This run uses the ASAP7 PDK with modified .lib files. The gates' delay, capacitance and power values were changed, so the results differ from those of the original ASAP7. The other PDK files (.lef, .gds, wire RC) are unchanged.

## src/rtl/video_pkg.sv

```systemverilog
// Shared definitions for the pixel-stream blocks: default widths and the
// state encodings of the frame source fetch and emit machines.
package video_pkg;

    localparam int PIX_W = 8;
    localparam int DIM_W = 8;

    typedef enum logic [1:0] {
        F_IDLE,
        F_FETCH,
        F_WAIT_BANK
    } fetch_state_t;

    typedef enum logic [1:0] {
        E_IDLE,
        E_EMIT,
        E_GAP
    } emit_state_t;

endpackage

```

## src/rtl/line_buffer.sv

```systemverilog
// Ping-pong line store: two banks with a shared write port (memory fetch side),
// a registered read port (stream side) and one full flag per bank.
module line_buffer #(
    parameter int PIX_W = 8,
    parameter int AW    = 8,
    parameter int DEPTH = 256
) (
    input  logic             i_clk,
    input  logic             i_nReset,
    input  logic             i_wrEn,
    input  logic             i_wrBank,
    input  logic [AW-1:0]    i_wrAddr,
    input  logic [PIX_W-1:0] i_wrData,
    input  logic             i_setFull,
    input  logic             i_rdEn,
    input  logic             i_rdBank,
    input  logic [AW-1:0]    i_rdAddr,
    input  logic             i_clrFull,
    output logic [PIX_W-1:0] o_rdData,
    output logic [1:0]       o_full
);

    logic [PIX_W-1:0] r_bank0 [DEPTH];
    logic [PIX_W-1:0] r_bank1 [DEPTH];
    logic [PIX_W-1:0] r_rdData;
    logic [1:0]       r_full;

    always_ff @(posedge i_clk) begin
        if (i_wrEn) begin
            if (i_wrBank) begin
                r_bank1[i_wrAddr] <= i_wrData;
            end else begin
                r_bank0[i_wrAddr] <= i_wrData;
            end
        end
    end

    // The read register returns to zero whenever no read is issued, so the
    // stream carries 0 outside active lines without an extra output mux.
    always_ff @(posedge i_clk) begin
        if (!i_nReset) begin
            r_rdData <= '0;
        end else if (i_rdEn) begin
            r_rdData <= i_rdBank ? r_bank1[i_rdAddr] : r_bank0[i_rdAddr];
        end else begin
            r_rdData <= '0;
        end
    end

    // Set and clear always target different banks: the writer only fills an
    // empty bank and the reader only drains a full one.
    always_ff @(posedge i_clk) begin
        if (!i_nReset) begin
            r_full <= 2'b00;
        end else begin
            if (i_setFull) begin
                r_full[i_wrBank] <= 1'b1;
            end
            if (i_clrFull) begin
                r_full[i_rdBank] <= 1'b0;
            end
        end
    end

    assign o_rdData = r_rdData;
    assign o_full   = r_full;

endmodule

```

## src/rtl/frame_source.sv

```systemverilog
// Pixel-stream source: fetches a Width x Height frame from a word-per-pixel
// memory port into ping-pong line banks and streams it with frame/line strobes.
module frame_source #(
    parameter int PIX_W  = video_pkg::PIX_W,
    parameter int DIM_W  = video_pkg::DIM_W,
    parameter int ADDR_W = 16,
    parameter int MAX_W  = 256
) (
    input  logic              Clk,
    input  logic              nReset,
    input  logic              Start,
    input  logic [DIM_W-1:0]  Width,
    input  logic [DIM_W-1:0]  Height,
    input  logic [ADDR_W-1:0] BaseAddr,
    output logic              MemReq,
    output logic [ADDR_W-1:0] MemAddr,
    input  logic              MemAck,
    input  logic [PIX_W-1:0]  MemData,
    output logic [PIX_W-1:0]  PixelOut,
    output logic              FrameOut,
    output logic              LineOut,
    output logic              Busy
);

    import video_pkg::*;

    fetch_state_t      r_fState, w_fNext;
    emit_state_t       r_eState, w_eNext;

    logic [DIM_W-1:0]  r_width, r_height;
    logic [ADDR_W-1:0] r_addr;
    logic [DIM_W-1:0]  r_fx, r_fy, r_ex, r_ey;
    logic              r_fBank, r_eBank;
    logic              r_busy, r_lastOut, r_frameOut, r_lineOut;

    logic              w_start, w_hs;
    logic              w_fLastX, w_fLastY, w_eLastX, w_eLastY;
    logic              w_rdEn, w_clrFull;
    logic [1:0]        w_full;
    logic [PIX_W-1:0]  w_rdData;

    assign w_start  = Start && !r_busy && (Width != '0) && (Height != '0);
    assign w_hs     = (r_fState == F_FETCH) && MemAck;
    assign w_fLastX = (r_fx == r_width - DIM_W'(1));
    assign w_fLastY = (r_fy == r_height - DIM_W'(1));
    assign w_eLastX = (r_ex == r_width - DIM_W'(1));
    assign w_eLastY = (r_ey == r_height - DIM_W'(1));

    always_comb begin
        w_fNext = r_fState;
        case (r_fState)
            F_IDLE: begin
                if (w_start) begin
                    w_fNext = F_FETCH;
                end
            end
            F_FETCH: begin
                if (w_hs && w_fLastX) begin
                    if (w_fLastY) begin
                        w_fNext = F_IDLE;
                    end else if (w_full[~r_fBank]) begin
                        w_fNext = F_WAIT_BANK;
                    end else begin
                        w_fNext = F_FETCH;
                    end
                end
            end
            F_WAIT_BANK: begin
                if (!w_full[r_fBank]) begin
                    w_fNext = F_FETCH;
                end
            end
            default: w_fNext = F_IDLE;
        endcase
    end

    always_ff @(posedge Clk) begin
        if (!nReset) begin
            r_fState <= F_IDLE;
            r_width  <= '0;
            r_height <= '0;
            r_addr   <= '0;
            r_fx     <= '0;
            r_fy     <= '0;
            r_fBank  <= 1'b0;
        end else begin
            r_fState <= w_fNext;
            if (w_start) begin
                r_width  <= Width;
                r_height <= Height;
                r_addr   <= BaseAddr;
                r_fx     <= '0;
                r_fy     <= '0;
                r_fBank  <= 1'b0;
            end else if (w_hs) begin
                r_addr <= r_addr + ADDR_W'(1);
                if (w_fLastX) begin
                    r_fx    <= '0;
                    r_fy    <= r_fy + DIM_W'(1);
                    r_fBank <= ~r_fBank;
                end else begin
                    r_fx <= r_fx + DIM_W'(1);
                end
            end
        end
    end

    // A line is only emitted once its bank is complete, so a memory stall can
    // delay the start of a line but never open a hole inside one.
    always_comb begin
        w_eNext   = r_eState;
        w_rdEn    = 1'b0;
        w_clrFull = 1'b0;
        case (r_eState)
            E_IDLE: begin
                if (w_full[r_eBank]) begin
                    w_eNext = E_EMIT;
                end
            end
            E_EMIT: begin
                w_rdEn = 1'b1;
                if (w_eLastX) begin
                    w_clrFull = 1'b1;
                    w_eNext   = w_eLastY ? E_IDLE : E_GAP;
                end
            end
            E_GAP: begin
                w_eNext = w_full[r_eBank] ? E_EMIT : E_IDLE;
            end
            default: w_eNext = E_IDLE;
        endcase
    end

    always_ff @(posedge Clk) begin
        if (!nReset) begin
            r_eState   <= E_IDLE;
            r_ex       <= '0;
            r_ey       <= '0;
            r_eBank    <= 1'b0;
            r_frameOut <= 1'b0;
            r_lineOut  <= 1'b0;
            r_lastOut  <= 1'b0;
            r_busy     <= 1'b0;
        end else begin
            r_eState   <= w_eNext;
            r_frameOut <= w_rdEn && (r_ex == '0) && (r_ey == '0);
            r_lineOut  <= w_rdEn && (r_ex == '0) && (r_ey != '0);
            r_lastOut  <= w_rdEn && w_eLastX && w_eLastY;
            if (w_start) begin
                r_ex    <= '0;
                r_ey    <= '0;
                r_eBank <= 1'b0;
                r_busy  <= 1'b1;
            end else begin
                if (r_lastOut) begin
                    r_busy <= 1'b0;
                end
                if (w_rdEn) begin
                    if (w_eLastX) begin
                        r_ex    <= '0;
                        r_ey    <= r_ey + DIM_W'(1);
                        r_eBank <= ~r_eBank;
                    end else begin
                        r_ex <= r_ex + DIM_W'(1);
                    end
                end
            end
        end
    end

    line_buffer #(
        .PIX_W (PIX_W),
        .AW    (DIM_W),
        .DEPTH (MAX_W)
    ) u_lineBuffer (
        .i_clk     (Clk),
        .i_nReset  (nReset),
        .i_wrEn    (w_hs),
        .i_wrBank  (r_fBank),
        .i_wrAddr  (r_fx),
        .i_wrData  (MemData),
        .i_setFull (w_hs && w_fLastX),
        .i_rdEn    (w_rdEn),
        .i_rdBank  (r_eBank),
        .i_rdAddr  (r_ex),
        .i_clrFull (w_clrFull),
        .o_rdData  (w_rdData),
        .o_full    (w_full)
    );

    assign MemReq   = (r_fState == F_FETCH);
    assign MemAddr  = r_addr;
    assign PixelOut = w_rdData;
    assign FrameOut = r_frameOut;
    assign LineOut  = r_lineOut;
    assign Busy     = r_busy;

endmodule

```

## config.mk

```make
export PLATFORM = asap7
export DESIGN_NAME = frame_source
export DESIGN_NICKNAME = d
export VERILOG_FILES = /design/src/rtl/video_pkg.sv /design/src/rtl/line_buffer.sv /design/src/rtl/frame_source.sv
export SDC_FILE = /design/constraint.sdc
export NUM_CORES = 2
export LEC_CHECK = 0
export BC_NLDM_LIB_FILES = /design/modified/asap7sc7p5t_AO_RVT_FF_nldm_211120.lib /design/modified/asap7sc7p5t_INVBUF_RVT_FF_nldm_220122.lib /design/modified/asap7sc7p5t_OA_RVT_FF_nldm_211120.lib /design/modified/asap7sc7p5t_SIMPLE_RVT_FF_nldm_211120.lib /design/modified/asap7sc7p5t_SEQ_RVT_FF_nldm_220123.lib
export BUFFER_PORTS_ARGS = -buffer_cell BUFx3_ASAP7_75t_R
export CORE_MARGIN = 1.2
export CORE_UTILIZATION = 40
export CORNER = BC
export DETAILED_ROUTE_END_ITERATION = 10
export GPL_TIMING_DRIVEN = 0
export PLACE_DENSITY_LB_ADDON = 0.25
export SLEW_MARGIN = 40
export SYNTH_ARGS = -nofsm -noshare
export SYNTH_HDL_FRONTEND = slang
export SYNTH_SLANG_ARGS = --single-unit
```

## constraint.sdc

```tcl
# times in ps, capacitances in fF
create_clock -name Clk -period 640 [get_ports Clk]
set_input_delay 64 -clock Clk [delete_from_list [all_inputs] [get_ports Clk]]
set_output_delay 64 -clock Clk [all_outputs]
set_load 10 [all_outputs]
```

## asap7_excerpts/config.mk

```make
# Some lines of asap7/config.mk
# The design's config.mk overrides what is set with ?=.
export DONT_USE_CELLS          = *x1p*_ASAP7* *xp*_ASAP7*
export DONT_USE_CELLS          += SDF* ICG*
export PLACE_DENSITY ?= 0.60
export MIN_ROUTING_LAYER       ?= M2
export MIN_CLK_ROUTING_LAYER   ?= M4
export MAX_ROUTING_LAYER       ?= M7
```

## asap7_excerpts/tech.lef

```lef
# Some lines of asap7/lef/asap7_tech_1x_201209.lef
LAYER M2
  TYPE ROUTING ;
  DIRECTION HORIZONTAL ;
  WIDTH 0.018 ;
  PITCH 0.045 0.036 ;
END M2
LAYER M3
  TYPE ROUTING ;
  DIRECTION VERTICAL ;
  PITCH 0.036 ;
  WIDTH 0.018 ;
END M3
LAYER M4
  TYPE ROUTING ;
  DIRECTION HORIZONTAL ;
  PITCH 0.048 ;
  WIDTH 0.024 ;
END M4
LAYER M5
  TYPE ROUTING ;
  DIRECTION VERTICAL ;
  PITCH 0.048 ;
  WIDTH 0.024 ;
END M5
LAYER M6
  TYPE ROUTING ;
  DIRECTION HORIZONTAL ;
  PITCH 0.064 ;
  WIDTH 0.032 ;
END M6
LAYER M7
  TYPE ROUTING ;
  DIRECTION VERTICAL ;
  PITCH 0.064 ;
  WIDTH 0.032 ;
  TYPE ROUTING ;
  DIRECTION VERTICAL ;
END M7
# Some lines of asap7/lef/asap7sc7p5t_28_R_1x_220121a.lef
SITE asap7sc7p5t
  CLASS CORE ;
  SIZE 0.054 BY 0.270 ;
END asap7sc7p5t
```

## asap7_excerpts/setRC.tcl

```tcl
# Some lines of asap7/setRC.tcl
# Resistance in kohm and capacitance in fF, per um of wire. Final timing uses extracted values instead.
set_layer_rc -layer M2 -resistance 4.62311E-02 -capacitance 1.84542E-01
set_layer_rc -layer M3 -resistance 3.63251E-02 -capacitance 1.53955E-01
set_layer_rc -layer M4 -resistance 2.03083E-02 -capacitance 1.89434E-01
set_layer_rc -layer M5 -resistance 1.93005E-02 -capacitance 1.71593E-01
set_layer_rc -layer M6 -resistance 1.18619E-02 -capacitance 1.76146E-01
set_layer_rc -layer M7 -resistance 1.25311E-02 -capacitance 1.47030E-01
set_wire_rc -signal -resistance 3.23151E-02 -capacitance 1.73323E-01
set_wire_rc -clock -resistance 5.13971E-02 -capacitance 1.44549E-01
```

## asap7_excerpts/modified/cells.lib

```liberty
/* modified .lib (not the original values) */
/* An excerpt, not the whole library; the values are the modified ones that the flow read. It holds,
   for a selection of cell families, the type with the most instances after synthesis. It also
   covers part of the worst setup path after synthesis. Delay tables are given for some arcs of that
   path, cut to the rows and columns near its slews and loads. Where several tables fit an arc's
   edges, the slowest sets its delay; tables that set no delay on this path are left out. The other
   tables are samples, cut to their first index points. All files have the units and conditions of
   the first. Other cells, attributes and tables are omitted. */
/* /design/modified/asap7sc7p5t_AO_RVT_FF_nldm_211120.lib (modified) */
library (asap7sc7p5t_AO_RVT_FF_nldm_211120) {
  delay_model : table_lookup;
  capacitive_load_unit (1,ff);
  leakage_power_unit : "1pW";
  time_unit : "1ps";
  voltage_unit : "1V";
  nom_voltage : 0.77;
  lu_table_template (delay_template_7x7_x1) {
    variable_1 : input_net_transition;
    variable_2 : total_output_net_capacitance;
  }
  power_lut_template (power_template_7x7_x1) {
    variable_1 : input_transition_time;
    variable_2 : total_output_net_capacitance;
  }
  cell (AO21x1_ASAP7_75t_R) {
    area : 0.08748;
    leakage_power () {
      value : 54.13;
    }
    pin (Y) {
      direction : output;
      function : "(A1 * A2) + (B)";
      max_capacitance : 46.08;
      timing () {
        related_pin : "A2";
        timing_sense : positive_unate;
        timing_type : combinational;
        cell_fall (delay_template_7x7_x1) {
          index_1 ("5, 10, 20, 40");
          index_2 ("0.72, 1.44, 2.88");
          values ( \
            "13.3853, 15.5342, 19.2706", \
            "14.7459, 16.8865, 20.6111", \
            "17.316, 19.4867, 23.243", \
            "20.9586, 23.1915, 26.9858" \
          );
        }
      }
      internal_power () {
        related_pin : "B";
        when : "(!A1 * !A2)";
        rise_power (power_template_7x7_x1) {
          index_1 ("5, 10, 20");
          index_2 ("0.72, 1.44");
          values ( \
            "0.160686, 0.168246", \
            "0.152971, 0.159191", \
            "0.148453, 0.154092" \
          );
        }
      }
    }
    pin (A1) {
      direction : input;
      capacitance : 0.632408;
    }
    pin (A2) {
      direction : input;
      capacitance : 0.646856;
    }
    pin (B) {
      direction : input;
      capacitance : 0.647152;
    }
  }
}
/* /design/modified/asap7sc7p5t_INVBUF_RVT_FF_nldm_220122.lib (modified) */
library (asap7sc7p5t_INVBUF_RVT_FF_nldm_211120) {
  lu_table_template (delay_template_7x7_x1) {
    variable_1 : input_net_transition;
    variable_2 : total_output_net_capacitance;
  }
  cell (BUFx2_ASAP7_75t_R) {
    area : 0.0729;
    leakage_power () {
      value : 105.244;
    }
    pin (Y) {
      direction : output;
      function : "A";
      max_capacitance : 92.16;
    }
    pin (A) {
      direction : input;
      capacitance : 0.732843;
    }
  }
  cell (BUFx3_ASAP7_75t_R) {
    area : 0.08748;
    pin (Y) {
      direction : output;
      function : "A";
      max_capacitance : 92.16;
      timing () {
        related_pin : "A";
        timing_sense : positive_unate;
        timing_type : combinational;
        cell_rise (delay_template_7x7_x1) {
          index_1 ("10, 20, 40");
          index_2 ("5.76, 11.52, 23.04");
          values ( \
            "21.0206, 27.3361, 39.574", \
            "24.2693, 30.5336, 42.7756", \
            "28.632, 35.0061, 47.1939" \
          );
        }
      }
    }
    pin (A) {
      direction : input;
      capacitance : 0.880762;
    }
  }
  cell (INVx1_ASAP7_75t_R) {
    area : 0.04374;
    leakage_power () {
      value : 21.5267;
    }
    pin (Y) {
      direction : output;
      function : "!A";
      max_capacitance : 46.08;
      timing () {
        related_pin : "A";
        timing_sense : negative_unate;
        timing_type : combinational;
        cell_rise (delay_template_7x7_x1) {
          index_1 ("20, 40");
          index_2 ("1.44, 2.88, 5.76");
          values ( \
            "11.5546, 16.0743, 23.6779", \
            "15.3862, 21.4407, 30.6086" \
          );
        }
      }
    }
    pin (A) {
      direction : input;
      capacitance : 0.957202;
    }
  }
}
/* /design/modified/asap7sc7p5t_OA_RVT_FF_nldm_211120.lib (modified) */
library (asap7sc7p5t_OA_RVT_FF_nldm_211120) {
  lu_table_template (delay_template_7x7_x1) {
    variable_1 : input_net_transition;
    variable_2 : total_output_net_capacitance;
  }
  cell (OA211x2_ASAP7_75t_R) {
    area : 0.11664;
    leakage_power () {
      value : 112.067;
    }
    pin (Y) {
      direction : output;
      function : "(A1 * B * C) + (A2 * B * C)";
      max_capacitance : 92.16;
    }
    pin (A1) {
      direction : input;
      capacitance : 0.584459;
    }
    pin (A2) {
      direction : input;
      capacitance : 0.616053;
    }
    pin (B) {
      direction : input;
      capacitance : 0.471978;
    }
    pin (C) {
      direction : input;
      capacitance : 0.483042;
    }
  }
  cell (OA33x2_ASAP7_75t_R) {
    area : 0.1458;
    pin (Y) {
      direction : output;
      function : "(A1 * B1) + (A1 * B2) + (A1 * B3) + (A2 * B1) + (A2 * B2) + (A2 * B3) + (A3 * B1) + (A3 * B2) + (A3 * B3)";
      max_capacitance : 92.16;
      timing () {
        related_pin : "A1";
        timing_sense : positive_unate;
        timing_type : combinational;
        when : "(!A2 * !A3 * B1 * B2 * B3)";
        cell_fall (delay_template_7x7_x1) {
          index_1 ("5, 10, 20, 40");
          index_2 ("1.44, 2.88");
          values ( \
            "44.2482, 48.831", \
            "45.6006, 50.1786", \
            "48.1076, 52.6716", \
            "52.9364, 57.5288" \
          );
        }
      }
    }
    pin (A1) {
      direction : input;
      capacitance : 0.624813;
    }
    pin (A2) {
      direction : input;
      capacitance : 0.59336;
    }
    pin (A3) {
      direction : input;
      capacitance : 0.662625;
    }
    pin (B1) {
      direction : input;
      capacitance : 0.661864;
    }
    pin (B2) {
      direction : input;
      capacitance : 0.640885;
    }
    pin (B3) {
      direction : input;
      capacitance : 0.700795;
    }
  }
}
/* /design/modified/asap7sc7p5t_SIMPLE_RVT_FF_nldm_211120.lib (modified) */
library (asap7sc7p5t_SIMPLE_RVT_FF_nldm_250407) {
  lu_table_template (delay_template_7x7) {
    variable_1 : input_net_transition;
    variable_2 : total_output_net_capacitance;
  }
  power_lut_template (power_template_7x7) {
    variable_1 : input_transition_time;
    variable_2 : total_output_net_capacitance;
  }
  cell (AND2x2_ASAP7_75t_R) {
    area : 0.08748;
    cell_leakage_power : 79.5089;
    leakage_power () {
      value : 79.5089;
    }
    pin (Y) {
      direction : output;
      function : "(A * B)";
      max_capacitance : 92.16;
      timing () {
        related_pin : "A";
        timing_sense : positive_unate;
        timing_type : combinational;
        cell_rise (delay_template_7x7) {
          index_1 ("5, 10");
          index_2 ("1.44, 2.88, 5.76");
          values ( \
            "12.1676, 14.2511, 17.8451", \
            "12.9798, 15.0613, 18.6505" \
          );
        }
      }
    }
    pin (A) {
      direction : input;
      capacitance : 0.644701;
    }
    pin (B) {
      direction : input;
      capacitance : 0.657793;
    }
  }
  cell (NAND2x1_ASAP7_75t_R) {
    area : 0.08748;
    cell_leakage_power : 60.6089;
    leakage_power () {
      value : 60.6089;
    }
    pin (Y) {
      direction : output;
      function : "(!A) + (!B)";
      max_capacitance : 46.08;
      timing () {
        related_pin : "A";
        timing_sense : negative_unate;
        timing_type : combinational;
        cell_rise (delay_template_7x7) {
          index_1 ("5, 10");
          index_2 ("0.72, 1.44");
          values ( \
            "6.35905, 8.0009", \
            "7.70306, 9.35472" \
          );
        }
      }
    }
    pin (A) {
      direction : input;
      capacitance : 1.08977;
    }
    pin (B) {
      direction : input;
      capacitance : 1.09136;
    }
  }
  cell (NOR2x1_ASAP7_75t_R) {
    area : 0.08748;
    cell_leakage_power : 58.7173;
    leakage_power () {
      value : 58.7173;
    }
    pin (Y) {
      direction : output;
      function : "(!A * !B)";
      max_capacitance : 46.08;
      timing () {
        related_pin : "A";
        timing_sense : negative_unate;
        timing_type : combinational;
        cell_rise (delay_template_7x7) {
          index_1 ("5, 10");
          index_2 ("0.72, 1.44");
          values ( \
            "5.97205, 7.63477", \
            "7.04476, 8.76055" \
          );
        }
      }
      internal_power () {
        related_pin : "B";
        rise_power (power_template_7x7) {
          index_1 ("5, 10, 20");
          index_2 ("0.72, 1.44, 2.88");
          values ( \
            "0.763438, 0.781081, 0.795271", \
            "0.743822, 0.758453, 0.777735", \
            "0.740356, 0.747779, 0.760076" \
          );
        }
      }
    }
    pin (A) {
      direction : input;
      capacitance : 1.35091;
    }
    pin (B) {
      direction : input;
      capacitance : 1.3692;
    }
  }
  cell (OR2x2_ASAP7_75t_R) {
    area : 0.08748;
    cell_leakage_power : 87.5752;
    leakage_power () {
      value : 87.5752;
    }
    pin (Y) {
      direction : output;
      function : "(A) + (B)";
      max_capacitance : 92.16;
      timing () {
        related_pin : "A";
        timing_sense : positive_unate;
        timing_type : combinational;
        cell_rise (delay_template_7x7) {
          index_1 ("5, 10");
          index_2 ("1.44, 2.88, 5.76");
          values ( \
            "16.4263, 19.1348, 23.9098", \
            "18.2211, 20.9226, 25.7064" \
          );
        }
      }
    }
    pin (A) {
      direction : input;
      capacitance : 0.643013;
    }
    pin (B) {
      direction : input;
      capacitance : 0.640687;
    }
  }
  cell (XNOR2x2_ASAP7_75t_R) {
    area : 0.16038;
    cell_leakage_power : 108.055;
    leakage_power () {
      value : 108.055;
    }
    pin (Y) {
      direction : output;
      function : "(A * B) + (!A * !B)";
      max_capacitance : 92.16;
      timing () {
        related_pin : "A";
        timing_sense : non_unate;
        timing_type : combinational;
        cell_rise (delay_template_7x7) {
          index_1 ("5, 10, 20");
          index_2 ("1.44, 2.88, 5.76");
          values ( \
            "21.9794, 24.3829, 28.6979", \
            "23.2041, 25.6133, 29.924", \
            "25.3477, 27.7538, 32.0756" \
          );
        }
      }
    }
    pin (A) {
      direction : input;
      capacitance : 1.40691;
    }
    pin (B) {
      direction : input;
      capacitance : 1.31864;
    }
  }
}
/* /design/modified/asap7sc7p5t_SEQ_RVT_FF_nldm_220123.lib (modified) */
library (asap7sc7p5t_SEQ_RVT_FF_nldm_220123) {
  lu_table_template (delay_template_7x7) {
    variable_1 : input_net_transition;
    variable_2 : total_output_net_capacitance;
  }
  power_lut_template (passive_power_template_7x1) {
    variable_1 : input_transition_time;
  }
  cell (DFFHQNx1_ASAP7_75t_R) {
    area : 0.2916;
    leakage_power () {
      value : 105.489;
    }
    pin (QN) {
      direction : output;
      function : "IQN";
      max_capacitance : 46.08;
      timing () {
        related_pin : "CLK";
        timing_sense : non_unate;
        timing_type : rising_edge;
        cell_fall (delay_template_7x7) {
          index_1 ("5, 10");
          index_2 ("5.76, 11.52");
          values ( \
            "40.8447, 52.8145", \
            "42.0827, 54.0407" \
          );
        }
      }
    }
    pin (CLK) {
      direction : input;
      capacitance : 0.490689;
      internal_power () {
        when : "(!D * !QN)";
        fall_power (passive_power_template_7x1) {
          index_1 ("5, 10");
          values ( \
            "0.547454, 0.543034" \
          );
        }
      }
    }
    pin (D) {
      direction : input;
      capacitance : 0.584069;
    }
    ff (IQN,IQNN) {
      clocked_on : "CLK";
      next_state : "!D";
    }
  }
}
```

(results with the modified .lib)
* Cells and area after synthesis, for the excerpt's cell types
** Cells by type
- AO21x1 :: number 4649, area of all instances 406.695 sq um
- DFFHQNx1 :: number 4188, area of all instances 1221.221 sq um
- NOR2x1 :: number 3865, area of all instances 338.110 sq um
- BUFx2 :: number 2332, area of all instances 170.003 sq um
- NAND2x1 :: number 1396, area of all instances 122.122 sq um
- OA211x2 :: number 1217, area of all instances 141.951 sq um
- INVx1 :: number 829, area of all instances 36.260 sq um
- AND2x2 :: number 663, area of all instances 57.999 sq um
- OR2x2 :: number 548, area of all instances 47.939 sq um
- OA33x2 :: number 128, area of all instances 18.662 sq um
- BUFx3 :: number 108, area of all instances 9.448 sq um
- XNOR2x2 :: number 40, area of all instances 6.415 sq um
- other types (31) :: number 2194, area of all instances 262.513 sq um
- total :: number 22157, area of all instances 2839.338 sq um

* Cell delays on the worst setup path before layout
No wires, ideal clock.
** Start of the path
- Path kind :: reg2reg
- Launch clock arrival :: 0.0 ps
** Arc by arc
- DFFHQNx1 :: arc CLK -> QN, edges rise -> fall, input transition 0.0 ps, fanout 7, load 5.83 fF, arc delay 39.7 ps, arrival at the output 39.7 ps
- INVx1 :: arc A -> Y, edges fall -> rise, input transition 31.2 ps, fanout 7, load 5.19 fF, arc delay 25.9 ps, arrival at the output 65.6 ps
- BUFx2 :: arc A -> Y, edges rise -> rise, input transition 36.4 ps, fanout 10, load 6.73 fF, arc delay 33.2 ps, arrival at the output 98.9 ps
- BUFx3 :: arc A -> Y, edges rise -> rise, input transition 27.8 ps, fanout 10, load 7.04 fF, arc delay 27.4 ps, arrival at the output 126.2 ps
- BUFx2 :: arc A -> Y, edges rise -> rise, input transition 20.9 ps, fanout 10, load 8.93 fF, arc delay 33.2 ps, arrival at the output 159.5 ps
- BUFx2 :: arc A -> Y, edges rise -> rise, input transition 35.0 ps, fanout 10, load 9.25 fF, arc delay 37.0 ps, arrival at the output 196.5 ps
- AOI211x1 :: arc A1 -> Y, edges rise -> fall, input transition 36.5 ps, fanout 1, load 0.62 fF, arc delay 15.7 ps, arrival at the output 212.2 ps
- OA33x2 :: arc A1 -> Y, edges fall -> fall, input transition 19.3 ps, fanout 1, load 0.65 fF, arc delay 45.4 ps, arrival at the output 257.6 ps
- AO21x1 :: arc A2 -> Y, edges fall -> fall, input transition 14.9 ps, fanout 1, load 0.57 fF, arc delay 15.6 ps, arrival at the output 273.2 ps
- AO222x2 :: arc B2 -> Y, edges fall -> fall, input transition 6.9 ps, fanout 1, load 0.57 fF, arc delay 28.6 ps, arrival at the output 301.8 ps
- AO222x2 :: arc B2 -> Y, edges fall -> fall, input transition 8.9 ps, fanout 1, load 0.58 fF, arc delay 29.2 ps, arrival at the output 331.0 ps
** At the end point
- Data arrival time :: 331.0 ps
- Required time :: 632.0 ps
- Slack :: 301.1 ps

(results with the modified .lib)
==> results.yml <==
finish:
  area_growth_pct: 6.59
  drive_gt1_frac: 0.273
  fillCellCount: 34500
  diodes: 0
  fin_cells: 24100
  nets: 22900
yosys:
  synth_area_per_cell_sq_um: 0.128
  syn_area_sq_mm: 0.00284
  yosysMostFrequentCell: "AO21x1"
  synth_nets: 22200
  synth_top_area_share: 0.430
  yosys-top-cells-area: "DFFHQNx1 43%, AO21x1 14%, NOR2x1 12%"
  synth_ff_type: "DFFHQNx1"
  yosys_warnings: 1
  ys_ff_latch: 4188
  netlist_top_cells_count: "4649 x AO21x1, 4188 x DFFHQNx1, 3865 x NOR2x1, 2332 x BUFx2, 1396 x NAND2x1"
  ys_seq_area_frac: 0.430
  yosysTopAreaCell: "DFFHQNx1"
  ys_types: 43
  synthCells: 22200
  synthArstFlopShare: 0
setup_path:
  required_ps: 783
  crit_type: "register to register"
  reg2reg_slack_ps: -89
  endpoint_kind: "register"
  cp.arrival_ps: 872
  startpoint_type: "register"
  cp_max_fo: 10
  timing.rr.end: "u_lineBuffer.o_rdData[5]"
  rr_worst_depth: 11
global_route:
  grt_pass1_wl_mm: 232
  grt_max_degree: 33
  grt_pass1_vias: 191000
  track_usage: 0.299
  overflow: 0
floorplan:
  placeableCoreArea_sq_mm: 0.00707
  die_height_um: 86.7
  die_w_um: 86.7
  ios: 72
  initial_core_util: 0.402
  die_area_sq_mm: 0.00751
  rows: 311
detailed_routing:
  drtIter0Drc: 10900
  dr.pass1.iters: 6
  routed_wl_mm: 199
  ant_nets: 0
  route.m3.wl_mm: 70.5
  num_vias: 282000
  vias_per_cell: 11.7
  wl_per_cell_um: 8.26
  m2_length_mm: 43.7
  drc: 0
  wl_m4_mm: 49.2
cts:
  clk_pin_slew_ps: 19
  cts.path.max_buffers: 4
  clkLatencyLatePin_ps: 156
  cts_tree: "built"
  cts_made_buffers: 184
  htreeDepth: 4
  cts.sinks: 4188
  root_buffer: "BUFx16f"
hold_path:
  hp-class: "register to register"
  hold_end: "u_lineBuffer.r_bank0[159][4]"
  hp-start: "u_lineBuffer.r_bank0[159][4]"
  holdPathStages: 1
timing:
  finalMaxSlewViolations: 0
  finClkSkew_ps: 20.7
  setup_ws_ps: -89.1
  finalCritPeriodShare: 1.14
  setup_viol: 8
  final.min_clock_period_ps: 729
  tns_ps: -467
  worst_slew_pin_slew_ps: 277
  max_slew_margin: 0.133
  fmax_mhz: 1370
  rsz0062_at_grt: "true"
  hold_viol: 0
pwr:
  ir_worst_vdd_v: 0.00415
  pwr-share-clk: 0.526
  netSwitchingPower_mw: 4.46
  seq_power_share: 0.428
  finalPower_mw: 17.2
  power.internal_mw: 12.8
  cellLeakagePower_nw: 2010
  pwr_density_cell_mw_per_mm2: 5690
  netSwitchingFraction: 0.259
  combPwrFrac: 0.046
placed_design:
  dp_cells: 23500
  portBuffers: 63
  hpwlAfterDp_mm: 137
  place.gp.congestion: 0.850
status:
  violations: "negative setup slack"
  status: "finished, violations left"
flow_run:
  cap_violations: 0
power by group through the flow:
| stage | Sequential [mW] | Combinational, mW | Clock (mW) |
|---|---|---|---|
| 2_1_floorplan | 7.69 | 0.434 | 0 |
| 3_5_place_dp | 7.69 | 0.678 | 0 |
| 3_3_place_gp | 7.69 | 0.670 | 0 |
| 6_report | 7.38 | 0.792 | 9.06 |
| 5_1_grt | 7.38 | 0.750 | 9.03 |
| 4_1_cts | 7.39 | 0.723 | 8.77 |
worst max-delay path by stage:
| stage | to | startpoint | slack [ps] |
|---|---|---|---|
| after detailed placement | u_lineBuffer.o_rdData[5] | register | -31 |
| after floorplan | u_lineBuffer.o_rdData[6] | register | 301 |
| after CTS | u_lineBuffer.o_rdData[7] | register | 2 |
| after global placement | u_lineBuffer.o_rdData[7] | register | -63 |
| after global routing | u_lineBuffer.o_rdData[5] | register | -5 |
| final | u_lineBuffer.o_rdData[5] | register | -89 |
kinds of logic (layout without fill, tap and decap cells):
| family | count (synthesis) | in the layout | synth area share |
|---|---|---|---|
| flops | 4188 | 4188 | 0.430 |
| compound gates | 7181 | 7181 | 0.259 |
| buf+inv | 3288 | 4117 | 0.0769 |
| xor+xnor | 55 | 55 | 0.00311 |
| simple gates | 7445 | 7445 | 0.231 |
critical path, stage by stage, from the launching register on:
cell and delay (ps):
DFFHQNx1 52, INVx1 40, BUFx2 52, BUFx3 45, BUFx3 58, BUFx4f 56, AOI211x1 42, OA221x2 56
AOI211x1 26, OAI21x1 32, AO32x1 41, AO31x2 25
metal layers:
metal / global-route usage / up-vias / share of wire
M1: - / 75800 / -
M2: 0.470 / 146000 / 0.22
M3: 0.460 / 43000 / 0.35
M4: 0.316 / 13500 / 0.25
M5: 0.235 / 3770 / 0.14
M6: 0.0525 / 272 / 0.035
M7: 0.0111 / - / 0.0052
placed cells by master (no fill, tap or decap), types with 359 or more instances in the layout:
| cell type | n |
|---|---|
| OR2x2 | 548 |
| INVx1 | 856 |
| OA211x2 | 1217 |
| AOI211x1 | 359 |
| AND2x2 | 663 |
| NAND2x1 | 1396 |
| NOR2x1 | 3865 |
| BUFx2 | 2559 |
| DFFHQNx1 | 4188 |
| AND3x1 | 657 |
| AO21x1 | 4649 |
cell type report:
type | instances | area [sq um] | area share
inverters | 831 | 36.4 | 0.0120
clock buffers | 229 | 85.9 | 0.0284
clock inverters | 99 | 7.86 | 0.00260
flip-flops and latches | 4188 | 1220 | 0.404
plain buffers | 2456 | 182 | 0.0601
well taps | 1091 | 31.8 | 0.0105
repair buffers | 502 | 61.4 | 0.0203
multi-input cells | 14700 | 1400 | 0.463
registers in the layout, summed over array words and instances, names as in the netlist, 2 cells and up, named ones only:
signal / flops
u_lineBuffer.r_bank1: 2048
r_fy: 8
MemAddr: 16
r_height: 8
r_width: 8
r_ex: 8
u_lineBuffer.o_full: 2
r_eState: 2
u_lineBuffer.o_rdData: 8
r_fx: 8
u_lineBuffer.r_bank0: 2048
r_ey: 8
r_fState: 2
repair_timing:
item / in CTS / in global routing
setup buffers: 0 / 0
hold buffers: 225 / 0
setup endpoints to repair: 5 / 4
gates cloned: 0 / 0
endpoints found under the hold margin: 184 / 0
pin swaps: 1 / 0
resized for setup: 6 / 9
through the flow:
step,util,hold WS (ps),worst slack [ps],instance area [sq um]
after floorplan,-,29.4,301,2840
after global placement,0.407,30.1,-62.8,2880
after detailed placement,0.412,30.4,-30.6,2910
after CTS,0.427,0.0105,1.59,3020
after global routing,0.428,30.6,-5.41,3030
final,0.428,30.8,-89.1,3030
No activity file was read; power rests on OpenSTA's default activity.
